[src/rtl/mac_accumulator_pkg.sv]
// Shared types and default widths for the product accumulator.
// Saturating overflow is selected with the MAC_ACCUMULATOR_SAT_EN macro.
package mac_accumulator_pkg;

    typedef enum logic [1:0] {
        IDLE  = 2'd0,
        ACCUM = 2'd1,
        HOLD  = 2'd2
    } state_e;

    localparam int DEF_N     = 4;
    localparam int DEF_ACC_W = 2 * DEF_N + 4;
    localparam int DEF_CNT_W = 8;

endpackage

[src/rtl/acc_add.sv]
// ACC_W-bit accumulator adder with carry-out.
// MAC_ACCUMULATOR_SAT_EN defined: clamp to all-ones on carry; otherwise wrap.
module acc_add
    import mac_accumulator_pkg::*;
#(
    parameter int ACC_W = DEF_ACC_W
) (
    input  logic [ACC_W-1:0] a_i,
    input  logic [ACC_W-1:0] b_i,
    output logic [ACC_W-1:0] sum_o,
    output logic             carry_o
);

    logic [ACC_W:0] full_sum;

    assign full_sum = {1'b0, a_i} + {1'b0, b_i};
    assign carry_o  = full_sum[ACC_W];

`ifdef MAC_ACCUMULATOR_SAT_EN
    // Once clamped, any later add either carries again or adds zero, so it stays clamped.
    assign sum_o = carry_o ? {ACC_W{1'b1}} : full_sum[ACC_W-1:0];
`else
    assign sum_o = full_sum[ACC_W-1:0];
`endif

endmodule

[src/rtl/mac_accumulator.sv]
// Packet accumulator for multiplier products: sums beats until in_last, then holds the result.
// Overflow handling depends on MAC_ACCUMULATOR_SAT_EN (see acc_add).
module mac_accumulator
    import mac_accumulator_pkg::*;
#(
    parameter int N     = DEF_N,
    parameter int ACC_W = 2 * N + 4,
    parameter int CNT_W = DEF_CNT_W
) (
    input  logic             clk,
    input  logic             rst_n,
    input  logic             in_valid,
    output logic             in_ready,
    input  logic [2*N-1:0]   in_data,
    input  logic             in_last,
    output logic             out_valid,
    input  logic             out_ready,
    output logic [ACC_W-1:0] out_data,
    output logic [CNT_W-1:0] out_count,
    output logic             out_ovf
);

    state_e             state_q, state_d;
    logic [ACC_W-1:0]   acc_q, acc_d;
    logic [CNT_W-1:0]   cnt_q, cnt_d;
    logic               ovf_q, ovf_d;

    logic               accept;
    logic [ACC_W-1:0]   in_ext;
    logic [ACC_W-1:0]   add_sum;
    logic               add_carry;

    assign accept = in_valid && in_ready;
    assign in_ext = ACC_W'(in_data);

    acc_add #(
        .ACC_W (ACC_W)
    ) u_acc_add (
        .a_i     (acc_q),
        .b_i     (in_ext),
        .sum_o   (add_sum),
        .carry_o (add_carry)
    );

    always_ff @(posedge clk or negedge rst_n) begin
        if (!rst_n) begin
            state_q <= IDLE;
        end else begin
            state_q <= state_d;
        end
    end

    always_comb begin
        state_d = state_q;
        case (state_q)
            IDLE, ACCUM: begin
                if (accept) begin
                    state_d = in_last ? HOLD : ACCUM;
                end
            end
            HOLD: begin
                if (out_ready) begin
                    state_d = IDLE;
                end
            end
            default: state_d = IDLE;
        endcase
    end

    // HOLD blocks input, so the next packet's first beat lands one cycle after the handshake.
    always_comb begin
        in_ready  = (state_q != HOLD);
        out_valid = (state_q == HOLD);
        out_data  = acc_q;
        out_count = cnt_q;
        out_ovf   = ovf_q;
    end

    always_comb begin
        acc_d = acc_q;
        cnt_d = cnt_q;
        ovf_d = ovf_q;
        if (accept) begin
            if (state_q == IDLE) begin
                // First beat of a packet replaces whatever the last packet left behind.
                acc_d = in_ext;
                cnt_d = CNT_W'(1);
                ovf_d = 1'b0;
            end else begin
                acc_d = add_sum;
                cnt_d = (&cnt_q) ? cnt_q : cnt_q + CNT_W'(1);
                ovf_d = ovf_q | add_carry;
            end
        end
    end

    always_ff @(posedge clk or negedge rst_n) begin
        if (!rst_n) begin
            acc_q <= '0;
            cnt_q <= '0;
            ovf_q <= 1'b0;
        end else begin
            acc_q <= acc_d;
            cnt_q <= cnt_d;
            ovf_q <= ovf_d;
        end
    end

endmodule

[config.mk]
export PLATFORM = ihp-sg13g2
export DESIGN_NAME = mac_accumulator
export DESIGN_NICKNAME = d
export VERILOG_FILES = /design/src/rtl/mac_accumulator_pkg.sv /design/src/rtl/acc_add.sv /design/src/rtl/mac_accumulator.sv
export SDC_FILE = /design/constraint.sdc
export NUM_CORES = 1
export LEC_CHECK = 0
export ABC_AREA = 1
export BUFFER_PORTS_ARGS = -buffer_cell sg13g2_buf_4
export CORE_ASPECT_RATIO = 0.5
export CORE_MARGIN = 20
export CORE_UTILIZATION = 28
export CTS_BUF_LIST = sg13g2_buf_16
export CTS_CLUSTER_SIZE = 8
export DETAILED_ROUTE_END_ITERATION = 10
export MAX_ROUTING_LAYER = Metal4
export SLEW_MARGIN = 20
export SYNTH_ARGS = -nofsm -noshare
export SYNTH_HDL_FRONTEND = slang
export SYNTH_SLANG_ARGS = --single-unit
[constraint.sdc]
create_clock -name clk -period 2.5 [get_ports clk]
set_clock_uncertainty 0.05 [all_clocks]
set_input_delay 0.125 -clock clk [delete_from_list [all_inputs] [get_ports clk]]
set_output_delay 0.125 -clock clk [all_outputs]
set_load 0.05 [all_outputs]
Word-level counts from Yosys, hierarchy flattened
Cells that the tools add are included.
{ "classes": {"eq_ne": 6, "mux": 8, "bitwise_logic": 1, "n_reduce_logical": 6, "addsub": 2} }
{ "op_table": {"columns": ["operator", "n"], "rows": [
  ["$mux W8", 2],
  ["$add A12 B8 Y13", 1],
  ["$mux W12", 1],
  ["$add A8 B1 Y8 const B", 1],
  ["$reduce_and A8 Y1", 1],
  ["$mux W2", 3],
  ["$ne A2 B2 Y1 const B", 3],
  ["$pmux W2 S2", 1],
  ["$reduce_and A2 Y1", 2],
  ["$eq A2 B1 Y1 const B", 1],
  ["$eq A2 B2 Y1 const B", 1],
  ["$logic_not A2 Y1", 1],
  ["$ne A2 B1 Y1 const B", 1],
  ["$reduce_or A2 Y1", 1],
  ["$logic_and A1 B1 Y1", 1],
  ["$mux W1", 1],
  ["$or A1 B1 Y1", 1]
]} }
{ "totals": {"input_bits": 13, "reg_bits": 23, "word_cells": 27} }

Depth between registers and ports, before layout
Gate-level depths: netlist of run 1.
{ "logic_depth": {"depth_word": 4, "mapped_depth": 15} }

Hierarchy
From an unflattened synthesis of run 1, not the netlist that was laid out.
{ "unflattened": {"cells_unflattened": 224, "hier_area_um2": 2815.6} }
{ "modules_own_cells": {"columns": ["module", "cells_per_inst", "instances", "area_per_inst_um2"], "rows": [
  ["mac_accumulator", 142, 1, 2077.2],
  ["acc_add", 82, 1, 738.5]
]} }

Least setup slack after synthesis of run 1
No wires, ideal clock.
{ "synth_path": {"kind": "register to register", "startpoint": "register cnt_q[0] (netlist: out_count[0])", "endpoint": "register cnt_q[1] (netlist: out_count[1])", "setup_slack_ps": 1033, "path_buffers": 0, "t_arrival_ps": 1297, "t_required_ps": 2330, "path_stages_with_launch": 16, "cell_sequence": "dfrbpq_1 > nand2_1 > nor2_1 > inv_1 > nor2_2 > inv_1 > nor2_1 > inv_1 > nor2_1 > inv_1 > nor2_2 > nand3_1 > nand2_2 > nor2_1 > a22oi_1 > nor2_1"} }
{ "synth_via": {"elab_chain_cells": 3} }
{ "synth_lines": {"columns": ["item", "line", "text"], "rows": [
  ["from (decl)", "mac_accumulator.sv:25", "logic [CNT_W-1:0] cnt_q, cnt_d;"],
  ["from (signal assigned)", "mac_accumulator.sv:104", "cnt_q <= cnt_d;"],
  ["$add A8 B1 Y8 or $reduce_and A8 Y1 (tied branches)", "mac_accumulator.sv:91", "cnt_d = (&cnt_q) ? cnt_q : cnt_q + CNT_W'(1);"],
  ["$mux W8 or $ne A2 B2 Y1 (tied branches)", null, null],
  ["$mux W8 or $reduce_and A2 Y1 (tied branches)", null, null]
]} }
Several ways; a longest one is shown, not always the timed one. The select of a mux whose other input is x is not followed.
A chain may end at the register's enable or synchronous reset.

Worst setup path in the final report of run 1
Same ends and word-level chain as after synthesis.

==> results of run 1 <==
final timing paths:
check,from,cells after the start,slack [ns],endpoint
worst max-delay path,out_count[0],15,1.03,out_count[1]
min in group asynchronous,rst_n,1,0.12,out_data[5]
max in group asynchronous,rst_n,3,1.76,out_count[2]
worst max register to register,out_count[0],15,1.03,out_count[1]
worst min register to register,out_count[7],2,0.26,out_count[7]
worst min-delay path,in_last,2,0.10,state_q[0]
layout make-up:
cell class	instances	area, um2	share of cell area [%]
multi-input cells	124	1129	34.87
clock buffers	5	226.8	7.007
flip-flops and latches	23	1127	34.81
inverters	37	205.0	6.334
clock inverters	1	5.443	0.1682
repair buffers	40	544.3	16.82
per-layer routing:
| layer | part of all wire, % | vias up | routed length [um] |
|---|---|---|---|
| Metal5 | 0 | - | 0 |
| Metal1 | - | 697 | - |
| Metal4 | 0.30 | 0 | 15 |
| Metal2 | 61 | 532 | 2991 |
| Metal3 | 39 | 8 | 1930 |
cells in the mapped netlist (2+ instances only):
cell      count  area, um2
inv_1        35      190.5
dfrbpq_1     23       1127
nand3_1      10      90.72
a22oi_1       5      54.24
nand2_1      30      217.7
inv_2         2      14.52
nor3_1        2      18.14
nor3_2        2      32.66
nor2_2        4      43.55
nor2b_1       6      54.43
xor2_1        5      72.58
xnor2_1       2      29.03
nor2_1       17      123.4
a21oi_1      13      117.9
o21ai_1      17      154.2
nand2_2       5      54.43
cells in the final DEF, fill, tap and decap left out:
| master | count |
|---|---|
| inv_1 | 36 |
| buf_4 | 35 |
| nand2_1 | 30 |
| dfrbpq_1 | 23 |
| nor2_1 | 17 |
| o21ai_1 | 17 |
| a21oi_1 | 13 |
| nand3_1 | 10 |
| nor2b_1 | 6 |
| nand2_2 | 5 |
| a22oi_1 | 5 |
| xor2_1 | 5 |
| buf_16 | 5 |
| buf_1 | 5 |
| nor2_2 | 4 |
| inv_2 | 2 |
| nor3_1 | 2 |
| nor3_2 | 2 |
| xnor2_1 | 2 |
| nand2b_1 | 1 |
| and2_1 | 1 |
| nand4_1 | 1 |
| a21o_1 | 1 |
| nand3b_1 | 1 |
| or2_2 | 1 |
power by group through the flow:
stage | Clock, mW | Sequential, mW | Combinational, mW
2_1_floorplan | 0 | 0.774 | 0.198
3_3_place_gp | 0 | 0.654 | 0.480
3_5_place_dp | 0 | 0.656 | 0.487
4_1_cts | 0.416 | 0.654 | 0.488
5_1_grt | 0.428 | 0.661 | 0.526
6_report | 0.410 | 0.652 | 0.481
stage by stage:
step	cell area, um2	cells	util, %	hold WS [ns]	setup WS (ns)
after floorplan	2460	184	-	0.1561	1.033
after global placement	3005	224	37.64	0.2406	1.086
after detailed placement	3005	224	37.64	0.2442	1.049
after CTS	3237	230	40.55	0.09612	1.031
after global routing	3237	230	40.55	0.09982	0.8546
final	3237	230	40.55	0.1041	1.034
sequential cells by signal, summed over array words and instances, names as in the netlist:
register and cells:
out_count 8, out_data 12, state_q 2, out_ovf 1
worst register-to-register path, delay by kind of cell, from the launching register on:
family	cells	stage delay, ns
AND/OR/NAND/NOR	10	0.77
buffers and inverters	4	0.24
flip-flops	1	0.22
AO/OA/AOI/OAI	1	0.09
cells by family after synthesis:
family | after synthesis | synth area share, %
simple gates | 81 | 27.95
buf+inv | 37 | 8.334
compound gates | 36 | 13.78
flops | 23 | 45.80
xor+xnor | 7 | 4.130
==> flow_metrics.env, run 1 <==
export IMPL_fillerInstances=506
export IMPL_grt_busiest_layer="Metal2"
export IMPL_fp_dieH_um=106.3
export IMPL_crit_slowest_cell="dfrbpq_1"
export IMPL_ctsHoldBuffers=0
export IMPL_cp_buffers_inverters=4
export IMPL_worst_slew_pin_slew_ns=0.2828
export IMPL_die_width_um=172.6
export IMPL_tns_ns=0
export IMPL_clk_latency_ns=0.13
export IMPL_clockBufferDepth=2
export IMPL_clk_pin_slew_ns=0.02
export IMPL_avgViaCountPerCell=5.378
export IMPL_grt_pass1_wl_um=8143
export IMPL_p_seq_share_pct=42.2
export IMPL_synth_avg_cell_area_um2=13.37
export IMPL_setup_viol=0
export IMPL_endpoint_kind="flop"
export IMPL_drv_fanout=0
export IMPL_gr_usage_metal4_pct=0
export IMPL_fmax_ghz=0.6819
export IMPL_start_util_pct=30.82
export IMPL_relSlewSlack_pct=88.72
export IMPL_grt_overflow=0
export IMPL_ir_drop_uv=3240
export IMPL_synth_seq_area_share_pct=45.80
export IMPL_p_int_mw=1.077
export IMPL_cts_resized=0
export IMPL_hp_class="input pin to flop"
export IMPL_cp_arrival_ns=1.44
export IMPL_crit_path_max_incr_delay_ns=0.22
export IMPL_cts_root_buf="buf_16"
export IMPL_cts_sinks=23
export IMPL_io_pins=36
export IMPL_dieArea_mm2=0.01834
export IMPL_diodes=0
export IMPL_nets=244
export IMPL_crit_chain="nand2_1 -> nor2_1 -> inv_1 -> nor2_2 -> inv_1 -> nor2_1 -> inv_1 -> nor2_1 -> inv_1 -> nor2_2 -> nand3_1 -> nand2_2 -> nor2_1 -> a22oi_1 -> nor2_1"
export IMPL_core_area_mm2=0.007983
export IMPL_wire_per_inst_um=21.47
export IMPL_syn_inst=184
export IMPL_grt_total_usage_pct=5.589
export IMPL_ys_types=22
export IMPL_crit_fanout=5
export IMPL_num_tap_cells=0
export IMPL_rows=16
export IMPL_total_power_mw=1.542
export IMPL_grtUsagemetal3_pct=5.918
export IMPL_antenna_found_initial=0
export IMPL_p_leak_nw=318.4
export IMPL_slew_violations=0
export IMPL_synth_seq_cells=23
export IMPL_syn_cell_area_mm2=0.002460
export IMPL_drc=0
export IMPL_dp_hpwl_um=4069
export IMPL_dr_pass1_iters=3
export IMPL_pwr_density_cell_mw_per_mm2=476.5
export IMPL_num_vias=1237
export IMPL_hold_viol=0
export IMPL_critPathKind="flop to flop"
export IMPL_p_clk_share_pct=26.6
export IMPL_drive_above_1_share_pct=23.48
export IMPL_fin_crit_ns=1.466
export IMPL_grt_setup_unrepaired="false"
export IMPL_max_cap_violations=0
export IMPL_h_tree_depth=2
export IMPL_start_kind="flop"
export IMPL_grt_use_metal2_pct=10.74
export IMPL_grt_pass1_vias=1305
export IMPL_synth_warnings=1
export IMPL_fin_crit_sh_pct=58.66
export IMPL_synthFlopType="dfrbpq_1"
export IMPL_cp_top_family="simple AND/OR/NAND/NOR gates"
export IMPL_finalWirelength_um=4937
export IMPL_path_common_cell="nor2_1"
export IMPL_ant_nets=0
export IMPL_status="finished clean"
export IMPL_syn2layout_area_growth_pct=31.56
export IMPL_switching_share_pct=30.12
export IMPL_numCtsBuffers=5
export IMPL_synth_fp_nets=197
export IMPL_p_sw_uw=464.6
export IMPL_crit_required_ns=2.47
export IMPL_cts_tree="done"
export IMPL_grt_max_degree=9
export IMPL_cts_setup_buffers=0
export IMPL_routabilityCongestion=0.5593
export IMPL_drt_iter0_markers=52
export IMPL_io_buffers=35
export IMPL_p_comb_share_pct=31.2
Power figures use the tool's default switching activity.
==> inputs of run 2 (changes only) <==
- clock period: 2.5 -> 1.23 ns (I/O delays scaled with it)
==> run 2 against run 1 <==
  * The flow now finishes with violations (negative setup slack)
  * Sequential power grew 100%
  * Via count is 15% higher
  * Clock power grew 110%
  * Critical path depth down 3
  * Power up 120%
  * Count of clock-buffer cells in the layout stayed put
  * Register-to-register slack got worse by 1.2 ns
  * Non-clock buffer count grew 44
  * Critical endpoint is now out_data[2]
  * Largest power group unchanged
==> flow_metrics.env, run 2 (synthesis results as in run 1) <==
export IMPL_ir_drop_uv=23260
export IMPL_avgViaCountPerCell=5.189
export IMPL_p_leak_nw=296.7
export IMPL_layout_commonest_cell="buf_1"
export IMPL_fmax_ghz=0.7178
export IMPL_critPathKind="flop to flop"
export IMPL_largest_register_ffs=12
export IMPL_metal3_length_um=2231
export IMPL_wl_metal2_um=3542
export IMPL_drive_above_1_share_pct=29.82
export IMPL_cts_tree="done"
export IMPL_drt_iter0_markers=80
export IMPL_pwr_density_cell_mw_per_mm2=919.9
export IMPL_grt_total_usage_pct=6.221
export IMPL_start_util_pct=30.82
export IMPL_drv_fanout=0
export IMPL_fin_crit_sh_pct=113.3
export IMPL_routabilityCongestion=0.5695
export IMPL_violations="negative setup slack"
export IMPL_fillerInstances=484
export IMPL_numCtsBuffers=5
export IMPL_h_tree_depth=2
export IMPL_grt_use_metal2_pct=12.23
export IMPL_dr_pass1_iters=4
export IMPL_setup_viol=13
export IMPL_clk_pin_slew_ns=0.02
export IMPL_status="finished, violations left"
export IMPL_grt_pass1_wl_um=9100
export IMPL_io_buffers=35
export IMPL_relSlewSlack_pct=90.15
export IMPL_mostFrequentLayoutCells="48 x buf_1, 35 x buf_4, 32 x inv_1"
export IMPL_hold_viol=0
export IMPL_core_area_mm2=0.007983
export IMPL_fp_dieH_um=106.3
export IMPL_route_metal4_wl_um=99
export IMPL_place_inst=247
export IMPL_cts_sinks=23
export IMPL_cp_arrival_ns=1.35
export IMPL_clockBufferDepth=2
export IMPL_finalWorstSetupSlack_ns=-0.1632
export IMPL_rows=16
export IMPL_fin_area_mm2=0.003658
export IMPL_grt_max_degree=9
export IMPL_nets=288
export IMPL_drc=0
export IMPL_wire_per_inst_um=21.36
export IMPL_crit_fanout=2
export IMPL_cts_root_buf="buf_16"
export IMPL_grt_overflow=0
export IMPL_die_width_um=172.6
export IMPL_endpoint_kind="flop"
export IMPL_clk_latency_ns=0.13
export IMPL_crit_required_ns=1.18
export IMPL_grt_setup_unrepaired="true"
export IMPL_grt_busiest_layer="Metal2"
export IMPL_placed_area_mm2=0.003217
export IMPL_total_power_mw=3.365
export IMPL_hp_class="input pin to flop"
export IMPL_regArea_mm2=0.001138
export IMPL_num_vias=1427
export IMPL_ant_nets=0
export IMPL_diodes=0
export IMPL_grt_pass1_vias=1457
export IMPL_holdWs_ns=0.03028
export IMPL_gr_usage_metal4_pct=0
export IMPL_syn2layout_area_growth_pct=48.67
export IMPL_num_tap_cells=0
export IMPL_dp_hpwl_um=4384
export IMPL_antenna_found_initial=0
export IMPL_start_kind="flop"
export IMPL_io_pins=36
export IMPL_max_cap_violations=0
export IMPL_dieArea_mm2=0.01834
export IMPL_finalWirelength_um=5873
export IMPL_fin_crit_ns=1.393
export IMPL_tns_ns=-1.124
export IMPL_multi_input_area_mm2=0.001199
export IMPL_slew_violations=0
export IMPL_final_cells=275
export IMPL_grtUsagemetal3_pct=6.383
export IMPL_worst_slew_pin_slew_ns=0.2471
[run 2: cell count changes in the layout (fill, tap and decap cells not counted), sizes merged]
| cell | delta |
|---|---|
| buf | +44 |
| inv | +1 |
[run 2: worst paths after layout]
| kind | startpoint | cells past startpoint | to | slack, ns |
|---|---|---|---|---|
| max in group asynchronous | rst_n | 2 | out_data[9] | 0.77 |
| worst max register to register | out_data[0] | 12 | out_data[2] | -0.16 |
| min in group asynchronous | rst_n | 2 | out_count[2] | 0.28 |
| worst max-delay path | out_data[0] | 12 | out_data[2] | -0.16 |
| worst min-delay path | out_ready | 2 | state_q[1] | 0.03 |
| worst min register to register | out_count[2] | 2 | out_count[2] | 0.25 |
[run 2: repair_timing]
item | 4_1_cts | 5_1_grt
hold buffers | 0 | 0
setup endpoints to repair | 12 | 15
setup buffers | 18 | 6
gates resized for setup | 3 | 10
pin swaps | 5 | 10
[run 2: routing by layer]
layer / vias to the layer above / share of wire (%)
Metal1: 788 / -
Metal4: 0 / 1.7
Metal3: 23 / 38
Metal5: - / 0
Metal2: 616 / 60
[run 2: power by group]
part	internal (mW)	switching, mW
combinational	0.476	0.717
clock	0.597	0.244
sequential	1.25	0.0829
[run 2: final cells by class]
type                            instances  share of cell area (%)
Clock buffer                            5                   6.200
Clock inverter                          2                  0.2976
Inverter                               37                   5.952
Multi-Input combinational cell        124                   32.79
Sequential cell                        23                   31.10
Timing Repair Buffer                   84                   23.66
[run 2: worst max-delay path, cell delays in order (launching register included)]
cell	delay, ns
dfrbpq_2	0.19
nand2_2	0.06
o21ai_1	0.14
buf_1	0.12
buf_1	0.08
buf_1	0.08
buf_1	0.08
buf_1	0.07
buf_1	0.06
buf_1	0.06
or2_2	0.07
nand3_1	0.08
a22oi_1	0.10
[run 2: stage by stage]
stage | setup WS (ns) | util, %
after floorplan | -0.1302 | -
after global placement | -0.04916 | 40.30
after detailed placement | -0.1105 | 40.30
after CTS | -0.1054 | 45.00
after global routing | -0.2909 | 45.82
final | -0.1632 | 45.82
==> inputs of run 3 (changes only) <==
- SLEW_MARGIN: 20 -> 10
- SYNTH_HIERARCHICAL: unset -> 1
==> run 3 against run 2 <==
  * The flow still finishes with violations (negative setup slack)
  * Count of clock-buffer cells in the layout is the same
  * Critical path depth grew 5
  * Core utilization is 5.0 points lower
  * Sequential share of layout area shrank 2.1 points
  * Highest routed layer unchanged
==> flow_metrics.env, run 3 <==
export IMPL_grt_setup_unrepaired="true"
export IMPL_antenna_found_initial=0
export IMPL_syn_cell_area_mm2=0.002816
export IMPL_dr_pass1_iters=4
export IMPL_rrSetupSlack_ns=-0.26
export IMPL_layout_commonest_cell="nand2_1"
export IMPL_fin_area_mm2=0.003930
export IMPL_ant_nets=0
export IMPL_grt_pass1_vias=1664
export IMPL_io_buffers=35
export IMPL_num_vias=1646
export IMPL_slew_violations=0
export IMPL_hold_end="state_q[1]"
export IMPL_final_cells=312
export IMPL_crit_chain="nor2_2 -> o21ai_1 -> nand2_2 -> nand3_1 -> nand3_1 -> nand2_2 -> nand3_1 -> nand2_2 -> buf_1 -> nand3_1 -> nand2_2 -> nand2_2 -> nand2_2 -> nand3_1 -> nand2_1 -> nand2_1 -> o21ai_1"
export IMPL_wire_per_inst_um=19.39
export IMPL_r2r_start="out_data[1]"
export IMPL_tns_ns=-1.301
export IMPL_cts_root_buf="buf_16"
export IMPL_grt_total_usage_pct=5.866
export IMPL_drive_above_1_share_pct=22.44
export IMPL_cts_tree="done"
export IMPL_ctsHoldBuffers=0
export IMPL_grt_overflow=0
export IMPL_synth_most_common_cell="nand2_1"
export IMPL_fmax_ghz=0.6689
export IMPL_syn2layout_area_growth_pct=39.56
export IMPL_drt_iter0_markers=100
export IMPL_violations="negative setup slack"
export IMPL_synth_area_top_cells="dfrbpq_1 40%, nand2_1 15%, inv_1 6.2%, nand3_1 5.5%, a21oi_1 4.8%"
export IMPL_diodes=0
export IMPL_start_util_pct=29.23
export IMPL_endpoint_kind="flop"
export IMPL_place_ws_ns=-0.2642
export IMPL_avgViaCountPerCell=5.276
export IMPL_worst_slew_pin_slew_ns=0.2316
export IMPL_cts_sinks=23
export IMPL_numCtsBuffers=5
export IMPL_die_width_um=181.8
export IMPL_rows=18
export IMPL_ys_types=26
export IMPL_r2r_end="out_data[11]"
export IMPL_fin_crit_sh_pct=121.5
export IMPL_ir_drop_uv=6611
export IMPL_fillerInstances=617
export IMPL_cp_top_family="simple AND/OR/NAND/NOR gates"
export IMPL_largest_register_ffs=12
export IMPL_clockBufferDepth=2
export IMPL_hold_viol=0
export IMPL_pwr_density_cell_mw_per_mm2=857.9
export IMPL_hold_path_depth=2
export IMPL_cp_arrival_ns=1.45
export IMPL_yosysTopAreaCell="dfrbpq_1"
export IMPL_max_cap_violations=0
export IMPL_h_tree_depth=2
export IMPL_clk_pin_slew_ns=0.02
export IMPL_synth_warnings=4
export IMPL_fp_dieH_um=110.9
export IMPL_drv_fanout=0
export IMPL_synthFlopType="dfrbpq_1"
export IMPL_place_inst=298
export IMPL_path_common_cell="nand2_2"
export IMPL_fin_crit_ns=1.495
export IMPL_holdCritStartpoint="out_ready"
export IMPL_clk_latency_ns=0.14
export IMPL_num_tap_cells=0
export IMPL_nets=324
export IMPL_grt_max_degree=9
export IMPL_grt_pass1_wl_um=10090
export IMPL_relSlewSlack_pct=90.76
export IMPL_finalWirelength_um=6051
export IMPL_synth_seq_area_share_pct=40.02
export IMPL_dieArea_mm2=0.02017
export IMPL_placed_area_mm2=0.003618
export IMPL_finalWorstSetupSlack_ns=-0.2649
export IMPL_status="finished, violations left"
export IMPL_reg2regPathDepth=17
export IMPL_dp_hpwl_um=4736
export IMPL_syn_inst=224
export IMPL_hp_class="input pin to flop"
export IMPL_start_kind="flop"
export IMPL_critPathKind="flop to flop"
export IMPL_synth_seq_cells=23
export IMPL_io_pins=36
export IMPL_mostFrequentLayoutCells="54 x nand2_1, 40 x buf_1, 35 x inv_1, 35 x buf_4, 17 x nand3_1"
export IMPL_crit_required_ns=1.19
export IMPL_setup_viol=7
export IMPL_routabilityCongestion=0.5735
export IMPL_synth_avg_cell_area_um2=12.57
export IMPL_crit_path_max_incr_delay_ns=0.19
export IMPL_drc=0
export IMPL_synthTopCellsByCount="59 x nand2_1, 32 x inv_1, 23 x dfrbpq_1"
export IMPL_crit_fanout=4
export IMPL_synth_top_cell_area_share_pct=40.02
export IMPL_core_area_mm2=0.009634
export IMPL_cp_buffers_inverters=1
export IMPL_fin_util_pct=40.79
export IMPL_crit_slowest_cell="dfrbpq_2"
export IMPL_p_leak_nw=379.6
-- run 3: cell count changes after synthesis, sizes merged, moves of 4 or more --
| cell | delta |
|---|---|
| o21ai | -8 |
| inv | -5 |
| xnor2 | +4 |
| buf | +4 |
| nor2 | -6 |
| nand2 | +31 |
| nand3 | +7 |
-- run 3: through the flow --
stage	hold WS [ns]	total power, mW
2_1_floorplan	0.08374	2.051
3_3_place_gp	0.1648	2.463
3_5_place_dp	0.1694	2.484
4_1_cts	0.02391	3.371
5_1_grt	0.02827	3.548
6_report	0.02930	3.372
-- run 3: worst max-delay path by stage --
stage / startpoint / end / slack [ns] / cells past startpoint
after detailed placement: out_data[1] / out_ovf / -0.26 / 15
after global placement: out_data[1] / out_ovf / -0.22 / 15
after global routing: out_data[1] / out_ovf / -0.40 / 15
after CTS: out_data[0] / out_ovf / -0.27 / 15
after floorplan: out_data[0] / out_ovf / -0.33 / 15
final: out_data[1] / out_data[11] / -0.26 / 17
-- run 3: area by class of cell --
type                    count  area, um2  area share (%)
flip-flops and latches     23       1139           28.99
tie cells                   8      58.06           1.477
clock inverters             3      16.33          0.4155
clock buffers               5      226.8           5.771
multi-input cells         164       1499           38.13
inverters                  32      174.2           4.432
repair buffers             77      816.5           20.78
-- run 3: layer usage --
layer | track usage (%) | vias up | share of wire [%] | routed length [um]
Metal1 | - | 900 | - | -
Metal2 | 12.07 | 713 | 61 | 3689
Metal3 | 5.613 | 33 | 37 | 2261
Metal5 | - | - | 0 | 0
Metal4 | 0 | 0 | 1.7 | 100
-- run 3: worst register-to-register path: stages (launching register included) --
cell and delay (ns):
dfrbpq_2 0.19, nor2_2 0.04, o21ai_1 0.13, nand2_2 0.07
nand3_1 0.06, nand3_1 0.11, nand2_2 0.05, nand3_1 0.10
nand2_2 0.05, buf_1 0.07, nand3_1 0.09, nand2_2 0.05
nand2_2 0.05, nand2_2 0.03, nand3_1 0.07, nand2_1 0.05
nand2_1 0.06, o21ai_1 0.04
-- run 3: where the power goes --
group | switching, mW | internal [mW]
logic | 0.711 | 0.502
registers | 0.0847 | 1.22
clock network | 0.250 | 0.599
total | 1.05 | 2.33
-- run 3: repair_timing --
item                                    4_1_cts  5_1_grt
gates cloned                                  0        0
setup buffers                                 5        1
endpoints found under the setup margin        7       15
endpoints found under the hold margin         0        0
pin swaps                                     2        4
gates resized for setup                       1        6
-- run 3: cells by family after synthesis --
family	share of synthesized area [%]
AND/OR/NAND/NOR	35.76
buffers and inverters	7.475
AO/OA/AOI/OAI	10.82
flip-flops	40.02
XOR/XNOR	5.671
other	0.2578
